The PDK used here is IHP SG13G2 with a modified .lib file: the timing, capacitance and power values were changed, while the .lef, .gds and wire RC files are unchanged. All results below are for the modified .lib, and differ from what the original PDK gives.

==> src/rtl/rr_pkg.sv <==
// rr_pkg: shared constants and grant-decode helpers for the round-robin request issuer
package rr_pkg;
    localparam int NUM_REQ = 4;
    localparam int SRC_W = 2;
    function automatic logic onehot(input logic [NUM_REQ-1:0] v);
        return (v != '0) && ((v & (v - NUM_REQ'(1))) == '0);
    endfunction
    function automatic logic [SRC_W-1:0] encode(input logic [NUM_REQ-1:0] v);
        logic [SRC_W-1:0] idx;
        idx = '0;
        for (int i = 0; i < NUM_REQ; i++) if (v[i]) idx = SRC_W'(i);
        return idx;
    endfunction
endpackage

==> src/rtl/rr_req_fifo.sv <==
// rr_req_fifo: per-channel request queue with registered occupancy count
module rr_req_fifo #(
    parameter int DATA_W = 8,
    parameter int DEPTH = 4,
    localparam int CNT_W = $clog2(DEPTH + 1)
) (
    input  logic              clk,
    input  logic              rst,
    input  logic              push,
    input  logic [DATA_W-1:0] push_data,
    input  logic              pop,
    output logic [DATA_W-1:0] head_data,
    output logic [CNT_W-1:0]  count,
    output logic              full
);
    localparam int PTR_W = $clog2(DEPTH);
    logic [DATA_W-1:0] mem_q [DEPTH];
    logic [PTR_W-1:0] wr_q, rd_q;
    logic [CNT_W-1:0] cnt_q, cnt_d;
    logic do_push, do_pop;
    always_comb begin
        do_push = push && !full;
        do_pop = pop && cnt_q != '0;
        cnt_d = cnt_q + CNT_W'(do_push) - CNT_W'(do_pop);
    end
    assign full = cnt_q == CNT_W'(DEPTH);
    assign count = cnt_q;
    assign head_data = mem_q[rd_q];
    always_ff @(posedge clk or posedge rst) begin
        if (rst) begin
            wr_q <= '0;
            rd_q <= '0;
            cnt_q <= '0;
        end else begin
            if (do_push) wr_q <= wr_q + PTR_W'(1);
            if (do_pop) rd_q <= rd_q + PTR_W'(1);
            cnt_q <= cnt_d;
        end
    end
    always_ff @(posedge clk) if (do_push) mem_q[wr_q] <= push_data;
endmodule

==> src/rtl/rr_request_issuer.sv <==
// rr_request_issuer: queues four client channels, requests the arbiter and issues one beat per grant
module rr_request_issuer
    import rr_pkg::*;
#(
    parameter int DATA_W = 8,
    parameter int DEPTH = 4
) (
    input  logic                      clk,
    input  logic                      rst,
    input  logic [NUM_REQ-1:0]        in_valid,
    input  logic [NUM_REQ*DATA_W-1:0] in_data,
    output logic [NUM_REQ-1:0]        in_ready,
    output logic [NUM_REQ-1:0]        req_sigs,
    input  logic [NUM_REQ-1:0]        grant_sigs,
    output logic                      out_valid,
    output logic [DATA_W-1:0]         out_data,
    output logic [SRC_W-1:0]          out_src,
    output logic                      stale_grant,
    output logic                      grant_err
);
    localparam int CNT_W = $clog2(DEPTH + 1);
    logic [CNT_W-1:0] cnt [NUM_REQ];
    logic [DATA_W-1:0] head [NUM_REQ];
    logic [NUM_REQ-1:0] full, pop;
    logic grant_oh, any_pop;
    logic [SRC_W-1:0] src_d;
    logic out_valid_q, stale_q, err_q;
    logic [DATA_W-1:0] out_data_q;
    logic [SRC_W-1:0] out_src_q;
    assign grant_oh = onehot(grant_sigs);
    assign src_d = encode(grant_sigs);
    assign any_pop = |pop;
    for (genvar i = 0; i < NUM_REQ; i++) begin : g_ch
        assign pop[i] = grant_sigs[i] && grant_oh && cnt[i] != '0;
        // last entry withdraws its request in the cycle it pops, hiding the arbiter's grant lag
        assign req_sigs[i] = (cnt[i] > CNT_W'(1)) || (cnt[i] == CNT_W'(1) && !pop[i]);
        assign in_ready[i] = !full[i];
        rr_req_fifo #(.DATA_W(DATA_W), .DEPTH(DEPTH)) u_fifo (
            .clk(clk),
            .rst(rst),
            .push(in_valid[i] && in_ready[i]),
            .push_data(in_data[i*DATA_W +: DATA_W]),
            .pop(pop[i]),
            .head_data(head[i]),
            .count(cnt[i]),
            .full(full[i])
        );
    end
    always_ff @(posedge clk or posedge rst) begin
        if (rst) begin
            out_valid_q <= 1'b0;
            out_data_q <= '0;
            out_src_q <= '0;
            stale_q <= 1'b0;
            err_q <= 1'b0;
        end else begin
            out_valid_q <= any_pop;
            if (any_pop) begin
                out_data_q <= head[src_d];
                out_src_q <= src_d;
            end
            stale_q <= grant_oh && !any_pop;
            err_q <= grant_sigs != '0 && !grant_oh;
        end
    end
    assign out_valid = out_valid_q;
    assign out_data = out_data_q;
    assign out_src = out_src_q;
    assign stale_grant = stale_q;
    assign grant_err = err_q;
endmodule

==> config.mk <==
export PLATFORM = ihp-sg13g2
export DESIGN_NAME = rr_request_issuer
export DESIGN_NICKNAME = d
export VERILOG_FILES = /design/src/rtl/rr_pkg.sv /design/src/rtl/rr_req_fifo.sv /design/src/rtl/rr_request_issuer.sv
export SDC_FILE = /design/constraint.sdc
export NUM_CORES = 1
export LEC_CHECK = 0
export ABC_CLOCK_PERIOD_IN_PS = 1700
export BUFFER_PORTS_ARGS = -buffer_cell sg13g2_buf_2
export CORE_UTILIZATION = 55
export CTS_BUF_LIST = sg13g2_buf_16
export CTS_CLUSTER_SIZE = 4
export DETAILED_ROUTE_END_ITERATION = 10
export GPL_TIMING_DRIVEN = 0
export LIB_FILES = /design/modified/sg13g2_stdcell_typ_1p20V_25C.lib
export PLACE_DENSITY = 0.74
export SYNTH_ARGS = -nofsm -noshare
export SYNTH_HDL_FRONTEND = slang
export SYNTH_SLANG_ARGS = --single-unit
export TNS_END_PERCENT = 50
==> constraint.sdc <==
create_clock -name clk -period 1.7 [get_ports clk]
set_clock_uncertainty 0.1 [all_clocks]
set_input_delay 0.51 -clock clk [delete_from_list [all_inputs] [get_ports clk]]
set_output_delay 0.51 -clock clk [all_outputs]
set_load 0.01 [all_outputs]
==> ihp-sg13g2_excerpts/config.mk <==
# From ihp-sg13g2/config.mk (excerpt)
# The design's config.mk overrides what is set with ?=.
export DONT_USE_CELLS += \
sg13g2_lgcp_1 \
sg13g2_sighold \
sg13g2_slgcp_1 \
sg13g2_dfrbp_2
export MIN_ROUTING_LAYER    ?= Metal2
export MAX_ROUTING_LAYER    ?= Metal5
==> ihp-sg13g2_excerpts/tech.lef <==
# From ihp-sg13g2/lef/sg13g2_tech.lef (excerpt)
LAYER Metal2
  TYPE ROUTING ;
  DIRECTION VERTICAL ;
  PITCH 0.48 ;
  WIDTH 0.20 ;
END Metal2
LAYER Metal3
  TYPE ROUTING ;
  DIRECTION HORIZONTAL ;
  PITCH 0.42 ;
  WIDTH 0.20 ;
END Metal3
LAYER Metal4
  TYPE ROUTING ;
  DIRECTION VERTICAL ;
  PITCH 0.48 ;
  WIDTH 0.20 ;
END Metal4
LAYER Metal5
  TYPE ROUTING ;
  DIRECTION HORIZONTAL ;
  PITCH 0.42 ;
  WIDTH 0.20 ;
END Metal5
# From ihp-sg13g2/lef/sg13g2_stdcell.lef (excerpt)
SITE CoreSite
  CLASS CORE ;
  SIZE 0.48 BY 3.78 ;
END CoreSite
==> ihp-sg13g2_excerpts/setRC.tcl <==
# From ihp-sg13g2/setRC.tcl (excerpt)
# kohm/um and pF/um, for estimates until the routed wires are extracted.
set_layer_rc -layer Metal2 -resistance 2.53519E-03 -capacitance 1.69121E-04
set_layer_rc -layer Metal3 -resistance 1.54329E-03 -capacitance 1.82832E-04
set_layer_rc -layer Metal4 -resistance 6.31424E-04 -capacitance 1.66454E-04
set_layer_rc -layer Metal5 -resistance 6.84051E-04 -capacitance 8.57431E-05
set_wire_rc -signal -resistance 2.07259E-03 -capacitance 1.73072E-04
set_wire_rc -clock -resistance 2.48603E-03 -capacitance 1.44812E-04
==> ihp-sg13g2_excerpts/modified/cells.lib <==
/* Modified .lib (not the original IHP SG13G2 values) */
/* Excerpt of the modified library that the flow read. Cells: for some kinds of gate, the type with
   the most instances after synthesis of run 1. Some cells of the worst setup path after layout of
   run 1 are included. Some of that path's arcs have their delay table, with only the index points
   near the path's slews and loads. The other tables are samples, cut to their first index points.
   Everything else is left out. */
/* /design/modified/sg13g2_stdcell_typ_1p20V_25C.lib (modified) */
library (sg13g2_stdcell_typ_1p20V_25C) {
  delay_model : table_lookup;
  capacitive_load_unit (1,pf);
  leakage_power_unit : "1pW";
  time_unit : "1ns";
  voltage_unit : "1V";
  nom_voltage : 1.2;
  power_lut_template (POWER_7x7ds1) {
    variable_1 : input_transition_time;
    variable_2 : total_output_net_capacitance;
  }
  lu_table_template (TIMING_DELAY_7x7ds1) {
    variable_1 : input_net_transition;
    variable_2 : total_output_net_capacitance;
  }
  power_lut_template (passive_POWER_7x1ds1) {
    variable_1 : input_transition_time;
  }
  cell (sg13g2_a21oi_1) {
    area : 9.072;
    cell_leakage_power : 115.622;
    pin (Y) {
      direction : "output";
      function : "!((A1*A2)+B1)";
      timing () {
        related_pin : "A1";
        timing_sense : negative_unate;
        timing_type : combinational;
        cell_rise (TIMING_DELAY_7x7ds1) {
          index_1 ("0.0186, 0.0966, 0.174");
          index_2 ("0.001, 0.0234, 0.039");
          values ( \
            "0.0248624, 0.0947126, 0.14243", \
            "0.0385033, 0.111916, 0.159858", \
            "0.0459704, 0.12638, 0.174932" \
          );
        }
      }
    }
    pin (A1) {
      direction : "input";
      capacitance : 0.00437018;
    }
    pin (A2) {
      direction : "input";
      capacitance : 0.00442176;
    }
    pin (B1) {
      direction : "input";
      capacitance : 0.00417352;
    }
  }
  cell (sg13g2_and3_1) {
    area : 12.7008;
    cell_leakage_power : 98.2635;
    pin (X) {
      direction : "output";
      function : "(A*B*C)";
      timing () {
        related_pin : "A";
        timing_sense : positive_unate;
        timing_type : combinational;
        cell_rise (TIMING_DELAY_7x7ds1) {
          index_1 ("0.0186, 0.0966");
          index_2 ("0.001, 0.0234");
          values ( \
            "0.0476472, 0.0877192", \
            "0.064501, 0.104844" \
          );
        }
      }
    }
    pin (A) {
      direction : "input";
      capacitance : 0.00355001;
    }
    pin (B) {
      direction : "input";
      capacitance : 0.00352017;
    }
    pin (C) {
      direction : "input";
      capacitance : 0.00353147;
    }
  }
  cell (sg13g2_buf_1) {
    area : 7.2576;
    cell_leakage_power : 145.618;
    pin (X) {
      direction : "output";
      function : "A";
    }
    pin (A) {
      direction : "input";
      capacitance : 0.00298767;
    }
  }
  cell (sg13g2_buf_2) {
    area : 9.072;
    pin (X) {
      direction : "output";
      function : "A";
      timing () {
        related_pin : "A";
        timing_sense : positive_unate;
        timing_type : combinational;
        cell_fall (TIMING_DELAY_7x7ds1) {
          index_1 ("0.0186, 0.0966, 0.174");
          index_2 ("0.001, 0.0468");
          values ( \
            "0.040902, 0.0821206", \
            "0.0652102, 0.1073", \
            "0.0811919, 0.124558" \
          );
        }
      }
    }
    pin (A) {
      direction : "input";
      capacitance : 0.00345742;
    }
  }
  cell (sg13g2_dfrbpq_1) {
    area : 48.9888;
    cell_leakage_power : 469.675;
    pin (Q) {
      direction : "output";
      function : "IQ";
      timing () {
        related_pin : "CLK";
        timing_sense : non_unate;
        timing_type : rising_edge;
        cell_rise (TIMING_DELAY_7x7ds1) {
          index_1 ("0.0186, 0.0966");
          index_2 ("0.001, 0.0234");
          values ( \
            "0.0890978, 0.126287", \
            "0.110513, 0.14803" \
          );
        }
      }
    }
    pin (CLK) {
      direction : "input";
      capacitance : 0.00337901;
      internal_power () {
        rise_power (passive_POWER_7x1ds1) {
          index_1 ("0.0186, 0.0966, 0.174");
          values ( \
            "0.0111573, 0.0107671, 0.0107938" \
          );
        }
      }
    }
    pin (D) {
      direction : "input";
      capacitance : 0.00173194;
    }
    pin (RESET_B) {
      direction : "input";
      capacitance : 0.00620573;
    }
    ff (IQ,IQN) {
      clear : "RESET_B'";
      clocked_on : "CLK";
      next_state : "D";
    }
  }
  cell (sg13g2_inv_1) {
    area : 5.4432;
    cell_leakage_power : 42.8422;
    pin (Y) {
      direction : "output";
      function : "!(A)";
      timing () {
        related_pin : "A";
        timing_sense : negative_unate;
        timing_type : combinational;
        cell_rise (TIMING_DELAY_7x7ds1) {
          index_1 ("0.0186, 0.0966");
          index_2 ("0.001, 0.0234");
          values ( \
            "0.0141896, 0.0585789", \
            "0.027485, 0.0878915" \
          );
        }
      }
    }
    pin (A) {
      direction : "input";
      capacitance : 0.00369901;
    }
  }
  cell (sg13g2_mux2_1) {
    area : 18.144;
    cell_leakage_power : 352.265;
    pin (X) {
      direction : "output";
      function : "(!S*A0)+(S*A1)";
      timing () {
        related_pin : "A0";
        timing_sense : positive_unate;
        timing_type : combinational;
        cell_rise (TIMING_DELAY_7x7ds1) {
          index_1 ("0.0186, 0.0966, 0.174");
          index_2 ("0.001, 0.0234");
          values ( \
            "0.0466575, 0.0883638", \
            "0.0676308, 0.109534", \
            "0.081903, 0.124333" \
          );
        }
      }
      internal_power () {
        related_pin : "S";
        rise_power (POWER_7x7ds1) {
          index_1 ("0.0186, 0.0966");
          index_2 ("0.001, 0.0234, 0.039");
          values ( \
            "0.00953061, 0.00993024, 0.00995911", \
            "0.0094347, 0.00981407, 0.00987539" \
          );
        }
      }
    }
    pin (A0) {
      direction : "input";
      capacitance : 0.00297519;
    }
    pin (A1) {
      direction : "input";
      capacitance : 0.00308653;
    }
    pin (S) {
      direction : "input";
      capacitance : 0.00540383;
    }
  }
  cell (sg13g2_nand2_1) {
    area : 7.2576;
    cell_leakage_power : 86.9328;
    pin (Y) {
      direction : "output";
      function : "!(A*B)";
    }
    pin (A) {
      direction : "input";
      capacitance : 0.00320338;
    }
    pin (B) {
      direction : "input";
      capacitance : 0.00330571;
    }
  }
  cell (sg13g2_nand3_1) {
    area : 9.072;
    pin (Y) {
      direction : "output";
      function : "!(A*B*C)";
      timing () {
        related_pin : "A";
        timing_sense : negative_unate;
        timing_type : combinational;
        cell_fall (TIMING_DELAY_7x7ds1) {
          index_1 ("0.0186, 0.0966");
          index_2 ("0.001, 0.0234");
          values ( \
            "0.0399759, 0.164021", \
            "0.0631727, 0.197544" \
          );
        }
      }
    }
    pin (A) {
      direction : "input";
      capacitance : 0.00319654;
    }
    pin (B) {
      direction : "input";
      capacitance : 0.00334053;
    }
    pin (C) {
      direction : "input";
      capacitance : 0.00330688;
    }
  }
  cell (sg13g2_nand3b_1) {
    area : 12.7008;
    pin (Y) {
      direction : "output";
      function : "!(!A_N*B*C)";
      timing () {
        related_pin : "B";
        timing_sense : negative_unate;
        timing_type : combinational;
        cell_fall (TIMING_DELAY_7x7ds1) {
          index_1 ("0.0186, 0.0966");
          index_2 ("0.001, 0.0234, 0.039");
          values ( \
            "0.0511707, 0.175102, 0.260028", \
            "0.0737354, 0.205604, 0.290952" \
          );
        }
      }
    }
    pin (A_N) {
      direction : "input";
      capacitance : 0.00246704;
    }
    pin (B) {
      direction : "input";
      capacitance : 0.00330013;
    }
    pin (C) {
      direction : "input";
      capacitance : 0.00331872;
    }
  }
  cell (sg13g2_nor3_1) {
    area : 9.072;
    cell_leakage_power : 106.494;
    pin (Y) {
      direction : "output";
      function : "!(A+B+C)";
    }
    pin (A) {
      direction : "input";
      capacitance : 0.00427559;
    }
    pin (B) {
      direction : "input";
      capacitance : 0.00429161;
    }
    pin (C) {
      direction : "input";
      capacitance : 0.00411624;
    }
  }
  cell (sg13g2_nor3_2) {
    area : 16.3296;
    pin (Y) {
      direction : "output";
      function : "!(A+B+C)";
      timing () {
        related_pin : "A";
        timing_sense : negative_unate;
        timing_type : combinational;
        cell_rise (TIMING_DELAY_7x7ds1) {
          index_1 ("0.0186, 0.0966, 0.174");
          index_2 ("0.001, 0.0468");
          values ( \
            "0.0404958, 0.159218", \
            "0.0550364, 0.175085", \
            "0.0636695, 0.187693" \
          );
        }
      }
    }
    pin (A) {
      direction : "input";
      capacitance : 0.00817876;
    }
    pin (B) {
      direction : "input";
      capacitance : 0.00816756;
    }
    pin (C) {
      direction : "input";
      capacitance : 0.00791203;
    }
  }
  cell (sg13g2_o21ai_1) {
    area : 9.072;
    cell_leakage_power : 108.91;
    pin (Y) {
      direction : "output";
      function : "!((A1+A2)*B1)";
      timing () {
        related_pin : "A1";
        timing_sense : negative_unate;
        timing_type : combinational;
        cell_rise (TIMING_DELAY_7x7ds1) {
          index_1 ("0.0186, 0.0966");
          index_2 ("0.001, 0.0234");
          values ( \
            "0.0474575, 0.158775", \
            "0.0676973, 0.181783" \
          );
        }
      }
    }
    pin (A1) {
      direction : "input";
      capacitance : 0.00370871;
    }
    pin (A2) {
      direction : "input";
      capacitance : 0.00367466;
    }
    pin (B1) {
      direction : "input";
      capacitance : 0.00353059;
    }
  }
  cell (sg13g2_or3_1) {
    area : 12.7008;
    cell_leakage_power : 87.7846;
    pin (X) {
      direction : "output";
      function : "(A+B+C)";
      timing () {
        related_pin : "A";
        timing_sense : positive_unate;
        timing_type : combinational;
        cell_rise (TIMING_DELAY_7x7ds1) {
          index_1 ("0.0186, 0.0966, 0.174");
          index_2 ("0.001, 0.0234, 0.039");
          values ( \
            "0.0600375, 0.122943, 0.163594", \
            "0.0980611, 0.161334, 0.201947", \
            "0.123912, 0.1882, 0.228778" \
          );
        }
      }
    }
    pin (A) {
      direction : "input";
      capacitance : 0.002698;
    }
    pin (B) {
      direction : "input";
      capacitance : 0.00262874;
    }
    pin (C) {
      direction : "input";
      capacitance : 0.0024992;
    }
  }
  cell (sg13g2_tiehi) {
    area : 7.2576;
    cell_leakage_power : 83.6152;
    pin (L_HI) {
      direction : "output";
      function : "1";
    }
  }
  cell (sg13g2_xnor2_1) {
    area : 14.5152;
    cell_leakage_power : 132.442;
    pin (Y) {
      direction : "output";
      function : "!(A^B)";
      timing () {
        related_pin : "A";
        timing_sense : non_unate;
        timing_type : combinational;
        cell_rise (TIMING_DELAY_7x7ds1) {
          index_1 ("0.0186, 0.0966");
          index_2 ("0.001, 0.0234, 0.039");
          values ( \
            "0.042429, 0.145404, 0.215551", \
            "0.0639115, 0.170495, 0.240926" \
          );
        }
      }
      internal_power () {
        related_pin : "B";
        rise_power (POWER_7x7ds1) {
          index_1 ("0.0186, 0.0966");
          index_2 ("0.001, 0.0234, 0.039");
          values ( \
            "0.00707965, 0.00705022, 0.00688961", \
            "0.00677955, 0.00691986, 0.00688576" \
          );
        }
      }
    }
    pin (A) {
      direction : "input";
      capacitance : 0.00539692;
    }
    pin (B) {
      direction : "input";
      capacitance : 0.00488478;
    }
  }
}
(results with the modified .lib)
## Use of the excerpt's cells after synthesis of run 1

Instances and area:

| library cell | number | area (µm²) |
|---|---|---|
| dfrbpq_1 | 169 | 8,279.1 |
| mux2_1 | 147 | 2,667.2 |
| nand2_1 | 28 | 203.2 |
| inv_1 | 23 | 125.2 |
| xnor2_1 | 19 | 275.8 |
| a21oi_1 | 15 | 136.1 |
| nor3_1 | 14 | 127.0 |
| o21ai_1 | 13 | 117.9 |
| buf_1 | 13 | 94.3 |
| buf_2 | 11 | 99.8 |
| nand3_1 | 9 | 81.6 |
| nand3b_1 | 6 | 76.2 |
| nor3_2 | 4 | 65.3 |
| and3_1 | 3 | 38.1 |
| or3_1 | 3 | 38.1 |
| tiehi | 1 | 7.3 |
| types not in the excerpt (16) | 102 | 1,993.9 |
| total | 580 | 14,426.1 |

## Cell delays on the worst setup path of the routed design of run 1

Loads are pin plus wire capacitance. Wire resistance can move a delay away from a plain table lookup.

- Path kind: input to output
- Arrival at the input port: 0.5100 ns

Arc by arc:

| library cell | timing arc | edge in and out | input wire delay (ns) | input slew (ns) | load (pF) | cell delay (ns) | output arrival (ns) |
|---|---|---|---|---|---|---|---|
| buf_4 | A -> X | fall -> fall | 0.0002 | 0.0004 | 0.0201 | 0.0447 | 0.5549 |
| buf_2 | A -> X | fall -> fall | 0.0003 | 0.0192 | 0.0456 | 0.0809 | 0.6361 |
| nor3_2 | A -> Y | fall -> rise | 0.0002 | 0.0550 | 0.0102 | 0.0712 | 0.7074 |
| nand3_1 | A -> Y | rise -> fall | 0.0001 | 0.0569 | 0.0057 | 0.0782 | 0.7858 |
| buf_2 | A -> X | fall -> fall | 0.0001 | 0.0674 | 0.0207 | 0.0739 | 0.8597 |
| nand2_2 | B -> Y | fall -> rise | 0.0005 | 0.0299 | 0.0066 | 0.0331 | 0.8934 |
| nand3b_1 | B -> Y | rise -> fall | 0.0001 | 0.0348 | 0.0081 | 0.0955 | 0.9890 |
| buf_2 | A -> X | fall -> fall | 0.0001 | 0.0828 | 0.0154 | 0.0739 | 1.0630 |

- Arrival: 1.0633 ns
- Required time: 1.0900 ns
- Path slack: 0.0267 ns

(results with the modified .lib)
==> results of run 1 <==
-- tightest hold or removal path, cell delays in order, from the launching register on --
cell	delay [ns]
sg13g2_dfrbpq_1	0.10
sg13g2_inv_1	0.02
sg13g2_a21oi_1	0.03
-- metrics by stage --
| stage | total power [mW] | area [µm²] | hold slack [ns] |
|---|---|---|---|
| 6_report | 20.2 | 18500 | 0.0650 |
| 5_1_grt | 20.9 | 18500 | 0.0743 |
| 4_1_cts | 20.3 | 18300 | 0.0639 |
| 3_5_place_dp | 13.7 | 16000 | 0.0614 |
| 3_3_place_gp | 13.5 | 15900 | 0.0626 |
| 2_1_floorplan | 12.5 | 15300 | 0.0658 |
-- registers in the layout (all words and copies together), names as in the netlist --
signal and flops:
g_ch.u_fifo.wr_q 8, grant_err 1, out_valid 1, g_ch.u_fifo.rd_q 8, g_ch.u_fifo.count 12, stale_grant 1
out_data 8, out_src 2, g_ch.u_fifo.mem_q 128
-- logic make-up (layout without fill, tap and decap cells) --
family	after synthesis	in the layout	synth area share, %
xor gates and xnor gates	25	25	2.52
and+or+nand+nor	101	101	6.55
buffers and inverters	59	206	3.67
DFF	169	169	57.4
AOI/OAI and AO/OA	49	49	3.67
muxes	176	176	26.1
other	1	128	0.0503
-- per-layer routing --
layer   track usage [%]  wire [µm]  part of all wire, %
Metal2             22.6      13400                   53
Metal3             13.2      10500                   42
Metal4            0.354       1150                  4.6
Metal5                0          0                    0
-- cell type report --
class / instances / area, µm²
flip-flops and latches: 169 / 8280
clock buffers: 49 / 2220
multi-input cells: 351 / 5620
repair buffers: 89 / 793
inverters: 23 / 125
clock inverters: 9 / 49.0
fillers: 1008 / 7120
tie cells: 128 / 929
plain buffers: 36 / 466
-- cell usage after synthesis (all sizes together) --
library cell	instances	area share, %
nor2	14	0.83
nand3	9	0.57
xor2	6	0.60
dfrbpq	169	57
nand3b	6	0.53
nand2b	3	0.19
nor3	18	1.3
a21oi	16	1.0
inv	23	0.87
buf	36	2.8
nand2	28	1.4
or2	5	0.34
o21ai	13	0.82
nor2b	7	0.44
and4	2	0.20
tiehi	1	0.050
or3	3	0.26
a221oi	8	0.80
and3	3	0.26
and2	3	0.19
a22oi	4	0.30
a21o	8	0.70
mux2	147	18
xnor2	19	1.9
mux4	29	7.7
-- what timing repair did --
item,in CTS,in global routing
gates cloned,0,0
setup endpoints to repair,2,2
gates resized for setup,5,6
setup buffers,2,7
pin swaps,3,4
-- power breakdown --
group	internal, mW	switching (mW)	total (mW)
sequential	8.20	0.797	9.00
clock	4.58	1.84	6.42
combinational	2.83	1.91	4.75
-- path summary, 6_finish.rpt --
| check | from | slack (ns) | cells after the start | end |
|---|---|---|---|---|
| setup / recovery | grant_sigs[2] | 0.03 | 8 | req_sigs[1] |
| hold / removal | out_src[0] | 0.07 | 2 | out_src[0] |
| min in group asynchronous | rst | 0.54 | 4 | g_ch[2].u_fifo.count[1] |
| hold reg to reg | out_src[0] | 0.07 | 2 | out_src[0] |
| max in group asynchronous | rst | 0.50 | 6 | out_data[6] |
| setup reg to reg | g_ch[1].u_fifo.count[0] | 0.47 | 10 | out_data[6] |
==> summary.txt, run 1 <==
Placed design
  • Count of placed standard cells including taps: 787
  • DP Worst Slack: -0.230 ns
  • Placed wire-length estimate after detailed placement: 18200 µm
  • Count of input and output buffers: a little under 60
  • Weighted congestion at the end of routability-driven global placement: about 0.48

Drt
  • Via-to-Cell Ratio: 6.00
  • Total number of vias: just over 5000
  • Number of DRC markers in iteration 0: 260
  • Antenna viol nets, final: 0
  • Routed len/inst: 29.3 µm
  • Total wirelength of the detailed-routed design: 25100 µm
  • Final routed DRC violation total: 0
  • First-pass iteration count of the detailed router: 4

Outcome
  • Violated checks: fanout limit
  • Outcome: finished, violations left

STA
  • Sum Neg Setup Slack: 0 ns
  • Pins over their slew limit: 0
  • Measured slew at the worst slew-check pin: ~0.3 ns
  • Min setup slack post-route: 0.0267 ns
  • Final setup vio count: 0
  • Setup repair after global routing missed its margin: yes
  • Final clock period utilization by the worst path: 98.4%
  • Fmax achieved: 598 MHz
  • Time the worst path needs with I/O delays and setup: 1.67 ns
  • Pins over their fanout limit: 1
  • Max-slew headroom at the worst pin: 88.1%
  • Number of failing hold endpoints at the final stage: 0

GRT
  • Global-route wire length before repair: between 30000 and 40000 µm
  • Global-route total usage across every layer: about 8.8%
  • Number of global-route vias before repair: 5444
  • Largest net degree at the start of global routing: 17
  • Overflow left after global routing: 0
  • Antenna violations before repair: 0

Cells and area
  • Utilization of the core after routing: 72.2%
  • Post-layout net count: between 800 and 900
  • Total inserted antenna cells: 0
  • Number of non-filler instances in the completed layout: 854
  • Share of final-layout standard cells stronger than drive strength 1: 17.2%
  • Area growth from synthesis to layout: 28.1%
  • Leading cell type in the layout, fill and taps excluded: sg13g2_dfrbpq_1
  • Most used cells in the layout excluding fill and tap cells: 169 x sg13g2_dfrbpq_1, 147 x sg13g2_mux2_1, 128 x sg13g2_tiehi

CTS
  • Clock net sink count: ~170
  • Cell at the root of the clock tree: sg13g2_buf_16
  • Clock latency on the worst-skew pair: 0.20 ns
  • CTS H-Tree Depth: 5
  • Quantity of hold-fixing buffers added after cts: 0
  • Clock slew seen by the registers of the worst setup and hold paths: 0.01 ns
  • Cts bufs inserted: 49
  • CTS max path bufs: 3
  • CTS tree: built

Synth
  • YS warnings: 1
  • Synth cell types: 32
  • Count of mapped cells out of synthesis: 580
  • Yosys reg bits: 169
  • Average cell area after synthesis: roughly 25 µm²
  • Register area share after synthesis: 57.4%
  • Synth Cell Area: between 10000 and 15000 µm²

Die
  • Tap cell count: 0
  • Die Ht: ~200 µm
  • Number of rows in the core area: 42
  • Core area: 25600 µm²
  • Horizontal die dimension: 197 µm
  • Initial core utilization: 56.3%
  • Count of pins on the block boundary: 63
  • Die area: 38800 µm²

Setup path
  • Critical Path Slowest Stage Cell: sg13g2_nand3b_1
  • Biggest fanout along the worst timing path: 8
  • Dominant cell type by count on the critical path: sg13g2_buf_2
  • Cell type group with the largest total delay on the critical path: simple AND/OR/NAND/NOR gates
  • Kind of end point of the critical path: output pin
  • Critical path arrival: about 1.1 ns
  • Kind of start point of the critical path: input port
  • Critical path class: in2out
  • Worst path max stage delay: 0.10 ns
  • Cells traversed along the worst timing path: buf_4, buf_2, nor3_2, nand3_1, buf_2, nand2_2, nand3b_1, buf_2
  • Required time of the critical path: 1.09 ns
  • Buffer and inverter count on the worst path: 4

Pwr
  • Peak ir drop on the vdd network: about 10000 µV
  • Power density over the cells: 1090 nW/µm²
  • Leakage power total: 820 nW

Flow run
  • Max-cap viol count: 0

Worst hold path
  • Class of the tightest hold or removal check: reg2reg
No activity file was read; power rests on OpenSTA's default activity.
==> run 2: changes to the inputs <==
Settings changed: CORE_UTILIZATION 55 to 59, PLACE_DENSITY 0.74 to 0.79.
(results with the modified .lib)
==> run 2 against run 1 <==
Against the previous run: the flow still finishes with violations (fanout limit); critical endpoint is now req_sigs[0]; wire length fell by 0.79%; worst setup slack better by 0.0037 ns; non-clock buffer count shrank 8; critical path depth unchanged; cell area shrank 0.75%.
==> summary.txt, run 2 (same netlist as run 1, synthesis figures left out) <==
STA
  • Setup repair after global routing missed its margin: no (was yes)
  • Fmax achieved: 599 MHz (was 598 MHz)
  • Final setup vio count: 0 (unchanged)
  • Number of failing hold endpoints at the final stage: 0 (unchanged)
  • Measured slew at the worst slew-check pin: 0.286 ns (was 0.298 ns)
  • Max-slew headroom at the worst pin: 88.6% (was 88.1%)
  • Time the worst path needs with I/O delays and setup: 1.67 ns (about the same)
  • Final clock period utilization by the worst path: 98.2% (was 98.4%)
  • Sum Neg Setup Slack: 0 ns (unchanged)
  • Pins over their fanout limit: 1 (unchanged)
  • Pins over their slew limit: 0 (unchanged)

Drt
  • First-pass iteration count of the detailed router: 4 (unchanged)
  • Antenna viol nets, final: 0 (unchanged)
  • Via-to-Cell Ratio: 5.97 (was 6.00)
  • Total number of vias: 5053 (was 5121)
  • Number of DRC markers in iteration 0: 253 (was 260)
  • Total wirelength of the detailed-routed design: 24900 µm (was 25100 µm)
  • Routed len/inst: 29.4 µm (was 29.3 µm)
  • Final routed DRC violation total: 0 (unchanged)

Die
  • Die area: 36600 µm² (was 38800 µm²)
  • Tap cell count: 0 (unchanged)
  • Core area: 23600 µm² (was 25600 µm²)
  • Initial core utilization: 61.2% (was 56.3%)
  • Horizontal die dimension: 191 µm (was 197 µm)
  • Number of rows in the core area: 40 (was 42)
  • Count of pins on the block boundary: 63 (unchanged)
  • Die Ht: 191 µm (was 197 µm)

Placed design
  • Cell area reported after detailed placement: 16000 µm² (about the same)
  • Weighted congestion at the end of routability-driven global placement: 0.500 (was 0.475)
  • Count of placed standard cells including taps: 786 (was 787)
  • Placed wire-length estimate after detailed placement: 17900 µm (was 18200 µm)
  • Count of input and output buffers: 58 (unchanged)

CTS
  • CTS tree: built (unchanged)
  • Clock net sink count: 169 (unchanged)
  • Clock latency on the worst-skew pair: 0.20 ns (about the same)
  • CTS max path bufs: 3 (unchanged)
  • Cts bufs inserted: 49 (unchanged)
  • Quantity of hold-fixing buffers added after cts: 0 (unchanged)
  • Cell at the root of the clock tree: sg13g2_buf_16 (unchanged)
  • Clock slew seen by the registers of the worst setup and hold paths: 0.01 ns (about the same)
  • CTS H-Tree Depth: 5 (unchanged)

Cells and area
  • Most flops, register: g_ch.u_fifo.mem_q (unchanged)
  • Area growth from synthesis to layout: 27.2% (was 28.1%)
  • Number of flip-flops under the largest register name: 128 (unchanged)
  • Share of final-layout standard cells stronger than drive strength 1: 17.5% (was 17.2%)
  • Number of non-filler instances in the completed layout: 846 (was 854)
  • Post-layout net count: 881 (was 889)
  • Utilization of the core after routing: 77.8% (was 72.2%)
  • Final cell area excluding filler cells: 18300 µm² (was 18500 µm²)
  • Total inserted antenna cells: 0 (unchanged)
  • Most used cells in the layout excluding fill and tap cells: 169 x sg13g2_dfrbpq_1, 147 x sg13g2_mux2_1, 128 x sg13g2_tiehi (unchanged)
  • Leading cell type in the layout, fill and taps excluded: sg13g2_dfrbpq_1 (unchanged)

Setup path
  • Biggest fanout along the worst timing path: 8 (unchanged)
  • Critical path arrival: 1.06 ns (about the same)
  • Required time of the critical path: 1.09 ns (about the same)
  • Worst R2R Path Depth: 9 (was 10)
  • Critical path class: in2out (unchanged)
  • R2r endpoint: out_data[4] (was out_data[6])
  • Setup slack of the most critical reg-to-reg path: 0.47 ns (about the same)
  • Critical R2R Launch: g_ch[1].u_fifo.count[0] (unchanged)
  • Kind of start point of the critical path: input port (unchanged)
  • Launch point of the worst path: grant_sigs[2] (unchanged)
  • Kind of end point of the critical path: output pin (unchanged)

GRT
  • Global-route total usage across every layer: 9.36% (was 8.77%)
  • Antenna violations before repair: 0 (unchanged)
  • Overflow left after global routing: 0 (unchanged)
  • Global-route wire length before repair: 38900 µm (was 38400 µm)
  • Largest net degree at the start of global routing: 17 (unchanged)
  • Number of global-route vias before repair: 5531 (was 5444)

Worst hold path
  • Worst hold path startpoint: out_src[1] (was out_src[0])
  • Min-Delay Endpoint: out_src[1] (was out_src[0])
  • Class of the tightest hold or removal check: reg2reg (unchanged)
  • Number of cells on the worst hold path: 1 (was 2)

Pwr
  • Total power: 20.2 mW (about the same)
  • Power density over the cells: 1100 nW/µm² (was 1090 nW/µm²)
  • Peak ir drop on the vdd network: 12900 µV (was 10400 µV)
  • Leakage power total: 658 nW (was 820 nW)

Outcome
  • Outcome: finished, violations left (unchanged)
  • Violated checks: fanout limit (unchanged)

Flow run
  • Max-cap viol count: 0 (unchanged)
## run 2: cell types whose count changed in the layout (fill, tap and decap cells not counted)
cell / change
sg13g2_nor2_1: -1
sg13g2_buf_8: +1
sg13g2_buf_1: -8
sg13g2_buf_16: -3
sg13g2_nor2_2: +1
sg13g2_buf_4: +2
## run 2: worst max path at each step
stage | to | slack [ns] | cells past startpoint
after floorplan | req_sigs[1] | 0.07 | 6
after detailed placement | req_sigs[1] | -0.21 | 8
after global placement | req_sigs[1] | -0.07 | 7
final | req_sigs[0] | 0.03 | 8
after global routing | req_sigs[0] | 0.002 | 8
after CTS | req_sigs[0] | 0.02 | 8
## run 2: area by class of cell
type                            instances  area [µm²]
Clock buffer                           49        2220
Timing Repair Buffer                   81         713
Inverter                               23         125
Sequential cell                       169        8280
Fill cell                             807        5240
Buffer                                 36         405
Clock inverter                          9        49.0
Tie cell                              128         929
Multi-Input combinational cell        351        5620
## run 2: timing repair
item,CTS,global route
setup buffers,2,0
endpoints found under the setup margin,2,2
resized for setup,4,3
pin swaps,1,2
hold endpoints to repair,0,0
## run 2: power by group
part / switching (mW) / total, mW / internal [mW]
registers: 0.817 / 9.02 / 8.20
clock network: 1.84 / 6.42 / 4.58
logic: 1.91 / 4.73 / 2.82
total: 4.57 / 20.2 / 15.6
## run 2: worst max-delay path: stages
cell and delay (ns):
sg13g2_buf_4 0.04, sg13g2_buf_2 0.08, sg13g2_nor2_2 0.05, sg13g2_nand3_1 0.09, sg13g2_buf_4 0.08, sg13g2_nand2_1 0.05, sg13g2_nand3b_1 0.09, sg13g2_buf_2 0.07
## run 2: per-stage QoR
step                      hold WS, ns  worst slack (ns)
after floorplan                0.0658            0.0693
after global placement         0.0663           -0.0650
after detailed placement       0.0707            -0.213
after CTS                      0.0736            0.0159
after global routing           0.0784           0.00225
final                          0.0743            0.0304
## run 2: layer usage
| metal | routed length (µm) | track usage [%] | vias up |
|---|---|---|---|
| Metal5 | 0 | 0 | - |
| Metal4 | 542 | 0.219 | 0 |
| Metal3 | 10500 | 14.2 | 72 |
| Metal2 | 13800 | 24.0 | 2331 |
| Metal1 | - | - | 2650 |
==> run 3: changes to the inputs <==
Settings changed: CORE_ASPECT_RATIO set to 0.7.
(results with the modified .lib)
==> run 3 against run 2 <==
Against the previous run: the flow still finishes with violations (fanout limit); critical path depth unchanged; die area up 0.48%; core utilization down 0.41 points; total power up 0.25%; largest cell class unchanged; largest power group unchanged.
==> summary.txt, run 3 (same netlist as run 1, synthesis figures left out) <==
Setup path
  • Cells traversed along the worst timing path: buf_4, buf_4, nor2_1, nand3_1, buf_4, nand2_1, nand3b_1, buf_2 (was buf_4, buf_2, nor2_2, nand3_1, buf_4, nand2_1, nand3b_1, buf_2)
  • Biggest fanout along the worst timing path: 8 (unchanged)
  • Kind of start point of the critical path: input port (unchanged)
  • Kind of end point of the critical path: output pin (unchanged)
  • Dominant cell type by count on the critical path: sg13g2_buf_4
  • Required time of the critical path: 1.09 ns (about the same)
  • Critical Path Slowest Stage Cell: sg13g2_nand3_1 (unchanged)
  • Critical path arrival: 1.06 ns (about the same)
  • Setup slack of the most critical reg-to-reg path: 0.42 ns (was 0.47 ns)
  • Worst path max stage delay: 0.10 ns (was 0.09 ns)
  • Critical path class: in2out (unchanged)

CTS
  • Clock net sink count: 169 (unchanged)
  • CTS H-Tree Depth: 5 (unchanged)
  • Clock slew seen by the registers of the worst setup and hold paths: 0.01 ns (about the same)
  • Clock latency on the worst-skew pair: 0.20 ns (about the same)
  • CTS max path bufs: 3 (unchanged)
  • CTS tree: built (unchanged)
  • Cts bufs inserted: 49 (unchanged)
  • Quantity of hold-fixing buffers added after cts: 0 (unchanged)
  • Cell at the root of the clock tree: sg13g2_buf_16 (unchanged)

Die
  • Horizontal die dimension: 222 µm (was 191 µm)
  • Tap cell count: 0 (unchanged)
  • Number of rows in the core area: 34 (was 40)
  • Die area: 36800 µm² (was 36600 µm²)
  • Initial core utilization: 60.3% (was 61.2%)
  • Core area: 23900 µm² (was 23600 µm²)
  • Count of pins on the block boundary: 63 (unchanged)
  • Die Ht: 166 µm (was 191 µm)

Cells and area
  • Leading cell type in the layout, fill and taps excluded: sg13g2_dfrbpq_1 (unchanged)
  • Share of final-layout standard cells stronger than drive strength 1: 17.1% (was 17.5%)
  • Most used cells in the layout excluding fill and tap cells: 169 x sg13g2_dfrbpq_1, 147 x sg13g2_mux2_1, 128 x sg13g2_tiehi (unchanged)
  • Post-layout net count: 893 (was 881)
  • Area growth from synthesis to layout: 28.4% (was 27.2%)
  • Number of flip-flops under the largest register name: 128 (unchanged)
  • Number of non-filler instances in the completed layout: 858 (was 846)
  • Total inserted antenna cells: 0 (unchanged)
  • Final cell area excluding filler cells: 18500 µm² (was 18300 µm²)
  • Most flops, register: g_ch.u_fifo.mem_q (unchanged)
  • Filler Cells Inserted: 855 (was 807)

GRT
  • Antenna violations before repair: 0 (unchanged)
  • Overflow left after global routing: 0 (unchanged)
  • Number of global-route vias before repair: 5662 (was 5531)
  • Global-route total usage across every layer: 9.30% (was 9.36%)
  • Largest net degree at the start of global routing: 17 (unchanged)
  • Global-route wire length before repair: 39600 µm (was 38900 µm)

Drt
  • Routed len/inst: 29.8 µm (was 29.4 µm)
  • Antenna viol nets, final: 0 (unchanged)
  • First-pass iteration count of the detailed router: 4 (unchanged)
  • Number of DRC markers in iteration 0: 259 (was 253)
  • Total number of vias: 5207 (was 5053)
  • Via-to-Cell Ratio: 6.07 (was 5.97)
  • Total wirelength of the detailed-routed design: 25600 µm (was 24900 µm)
  • Final routed DRC violation total: 0 (unchanged)

STA
  • Pins over their fanout limit: 1 (unchanged)
  • Sum Neg Setup Slack: 0 ns (unchanged)
  • Measured slew at the worst slew-check pin: 0.283 ns (was 0.286 ns)
  • Setup repair after global routing missed its margin: yes (was no)
  • Max-slew headroom at the worst pin: 88.7% (was 88.6%)
  • Time the worst path needs with I/O delays and setup: 1.67 ns (about the same)
  • Pins over their slew limit: 0 (unchanged)
  • Number of failing hold endpoints at the final stage: 0 (unchanged)
  • Final setup vio count: 0 (unchanged)
  • Final clock period utilization by the worst path: 98.2% (about the same)
  • Fmax achieved: 599 MHz (about the same)

Pwr
  • Power spent charging and discharging nets: 4.61 mW (was 4.57 mW)
  • Portion of total power attributed to sequential cells: 44.6% (was 44.7%)
  • Total internal power: 15.6 mW (about the same)
  • Switching Fraction: 22.8% (was 22.7%)
  • Leakage power total: 672 nW (was 658 nW)
  • Relative contribution of the clock network to total power: 31.7% (was 31.8%)
  • Power density over the cells: 1090 nW/µm² (was 1100 nW/µm²)
  • Share of total power in combinational logic: 23.7% (was 23.5%)
  • Total power: 20.2 mW (about the same)
  • Peak ir drop on the vdd network: 20600 µV (was 12900 µV)

Worst hold path
  • Class of the tightest hold or removal check: reg2reg (unchanged)

Outcome
  • Violated checks: fanout limit (unchanged)
  • Outcome: finished, violations left (unchanged)

Flow run
  • Max-cap viol count: 0 (unchanged)

Placed design
  • Cell area reported after detailed placement: 16000 µm² (about the same)
  • Weighted congestion at the end of routability-driven global placement: 0.515 (was 0.500)
  • Placed wire-length estimate after detailed placement: 18500 µm (was 17900 µm)
  • Count of input and output buffers: 58 (unchanged)
  • Count of placed standard cells including taps: 787 (was 786)
## run 3: cell count changes in the layout (fill, tap and decap cells not counted), sizes merged
cell	change
buf	+12
## run 3: final cells by class
type	count	area [µm²]	share of cell area, %
Inverter	23	125	0.676
Clock buffer	49	2220	12.0
Multi-Input combinational cell	351	5620	30.4
Tie cell	128	929	5.02
Buffer	36	466	2.52
Sequential cell	169	8280	44.7
Timing Repair Buffer	93	827	4.47
Clock inverter	9	49.0	0.265
## run 3: path summary, 6_finish.rpt
| path | depth (start not counted) | startpoint | endpoint |
|---|---|---|---|
| min in group asynchronous | 3 | rst | out_data[7] |
| max reg2reg | 10 | g_ch[1].u_fifo.count[0] | out_data[2] |
| min | 1 | out_src[1] | out_src[1] |
| max in group asynchronous | 5 | rst | g_ch[1].u_fifo.count[0] |
| min reg2reg | 1 | out_src[1] | out_src[1] |
| max | 8 | grant_sigs[2] | req_sigs[0] |
## run 3: metrics by stage
stage                     setup slack, ns  hold slack, ns  util [%]
final                              0.0299          0.0723      77.4
after global routing              -0.0107          0.0781      77.4
after CTS                        0.000617          0.0757      76.6
after detailed placement           -0.200          0.0734      67.0
after global placement            -0.0929          0.0611      66.3
after floorplan                    0.0693          0.0658         -
## run 3: repair_timing
item                                    4_1_cts  5_1_grt
endpoints found under the setup margin        2        2
setup buffers                                 2       11
gates resized for setup                       4        8
pin swaps                                     2        5
## run 3: routing by layer
| metal | vias to the layer above | global-route usage, % | wire, µm |
|---|---|---|---|
| Metal1 | 2677 | - | - |
| Metal4 | 9 | 0.233 | 761 |
| Metal5 | - | 0 | 60 |
| Metal3 | 117 | 15.8 | 11500 |
| Metal2 | 2404 | 21.7 | 13200 |
## run 3: critical path, delay by kind of cell
kind                   cells  cell delay [ns]
buffers and inverters      4             0.26
AND/OR/NAND/NOR            4             0.30
## run 3: power by group through the flow
stage / Combinational [mW] / Clock (mW) / Sequential [mW]
global route: 5.17 / 6.63 / 9.18
floorplan: 3.71 / 0 / 8.77
detailed placement: 4.73 / 0 / 9.04
global placement: 4.56 / 0 / 8.93
CTS: 4.80 / 6.44 / 9.03
finish: 4.80 / 6.41 / 9.01
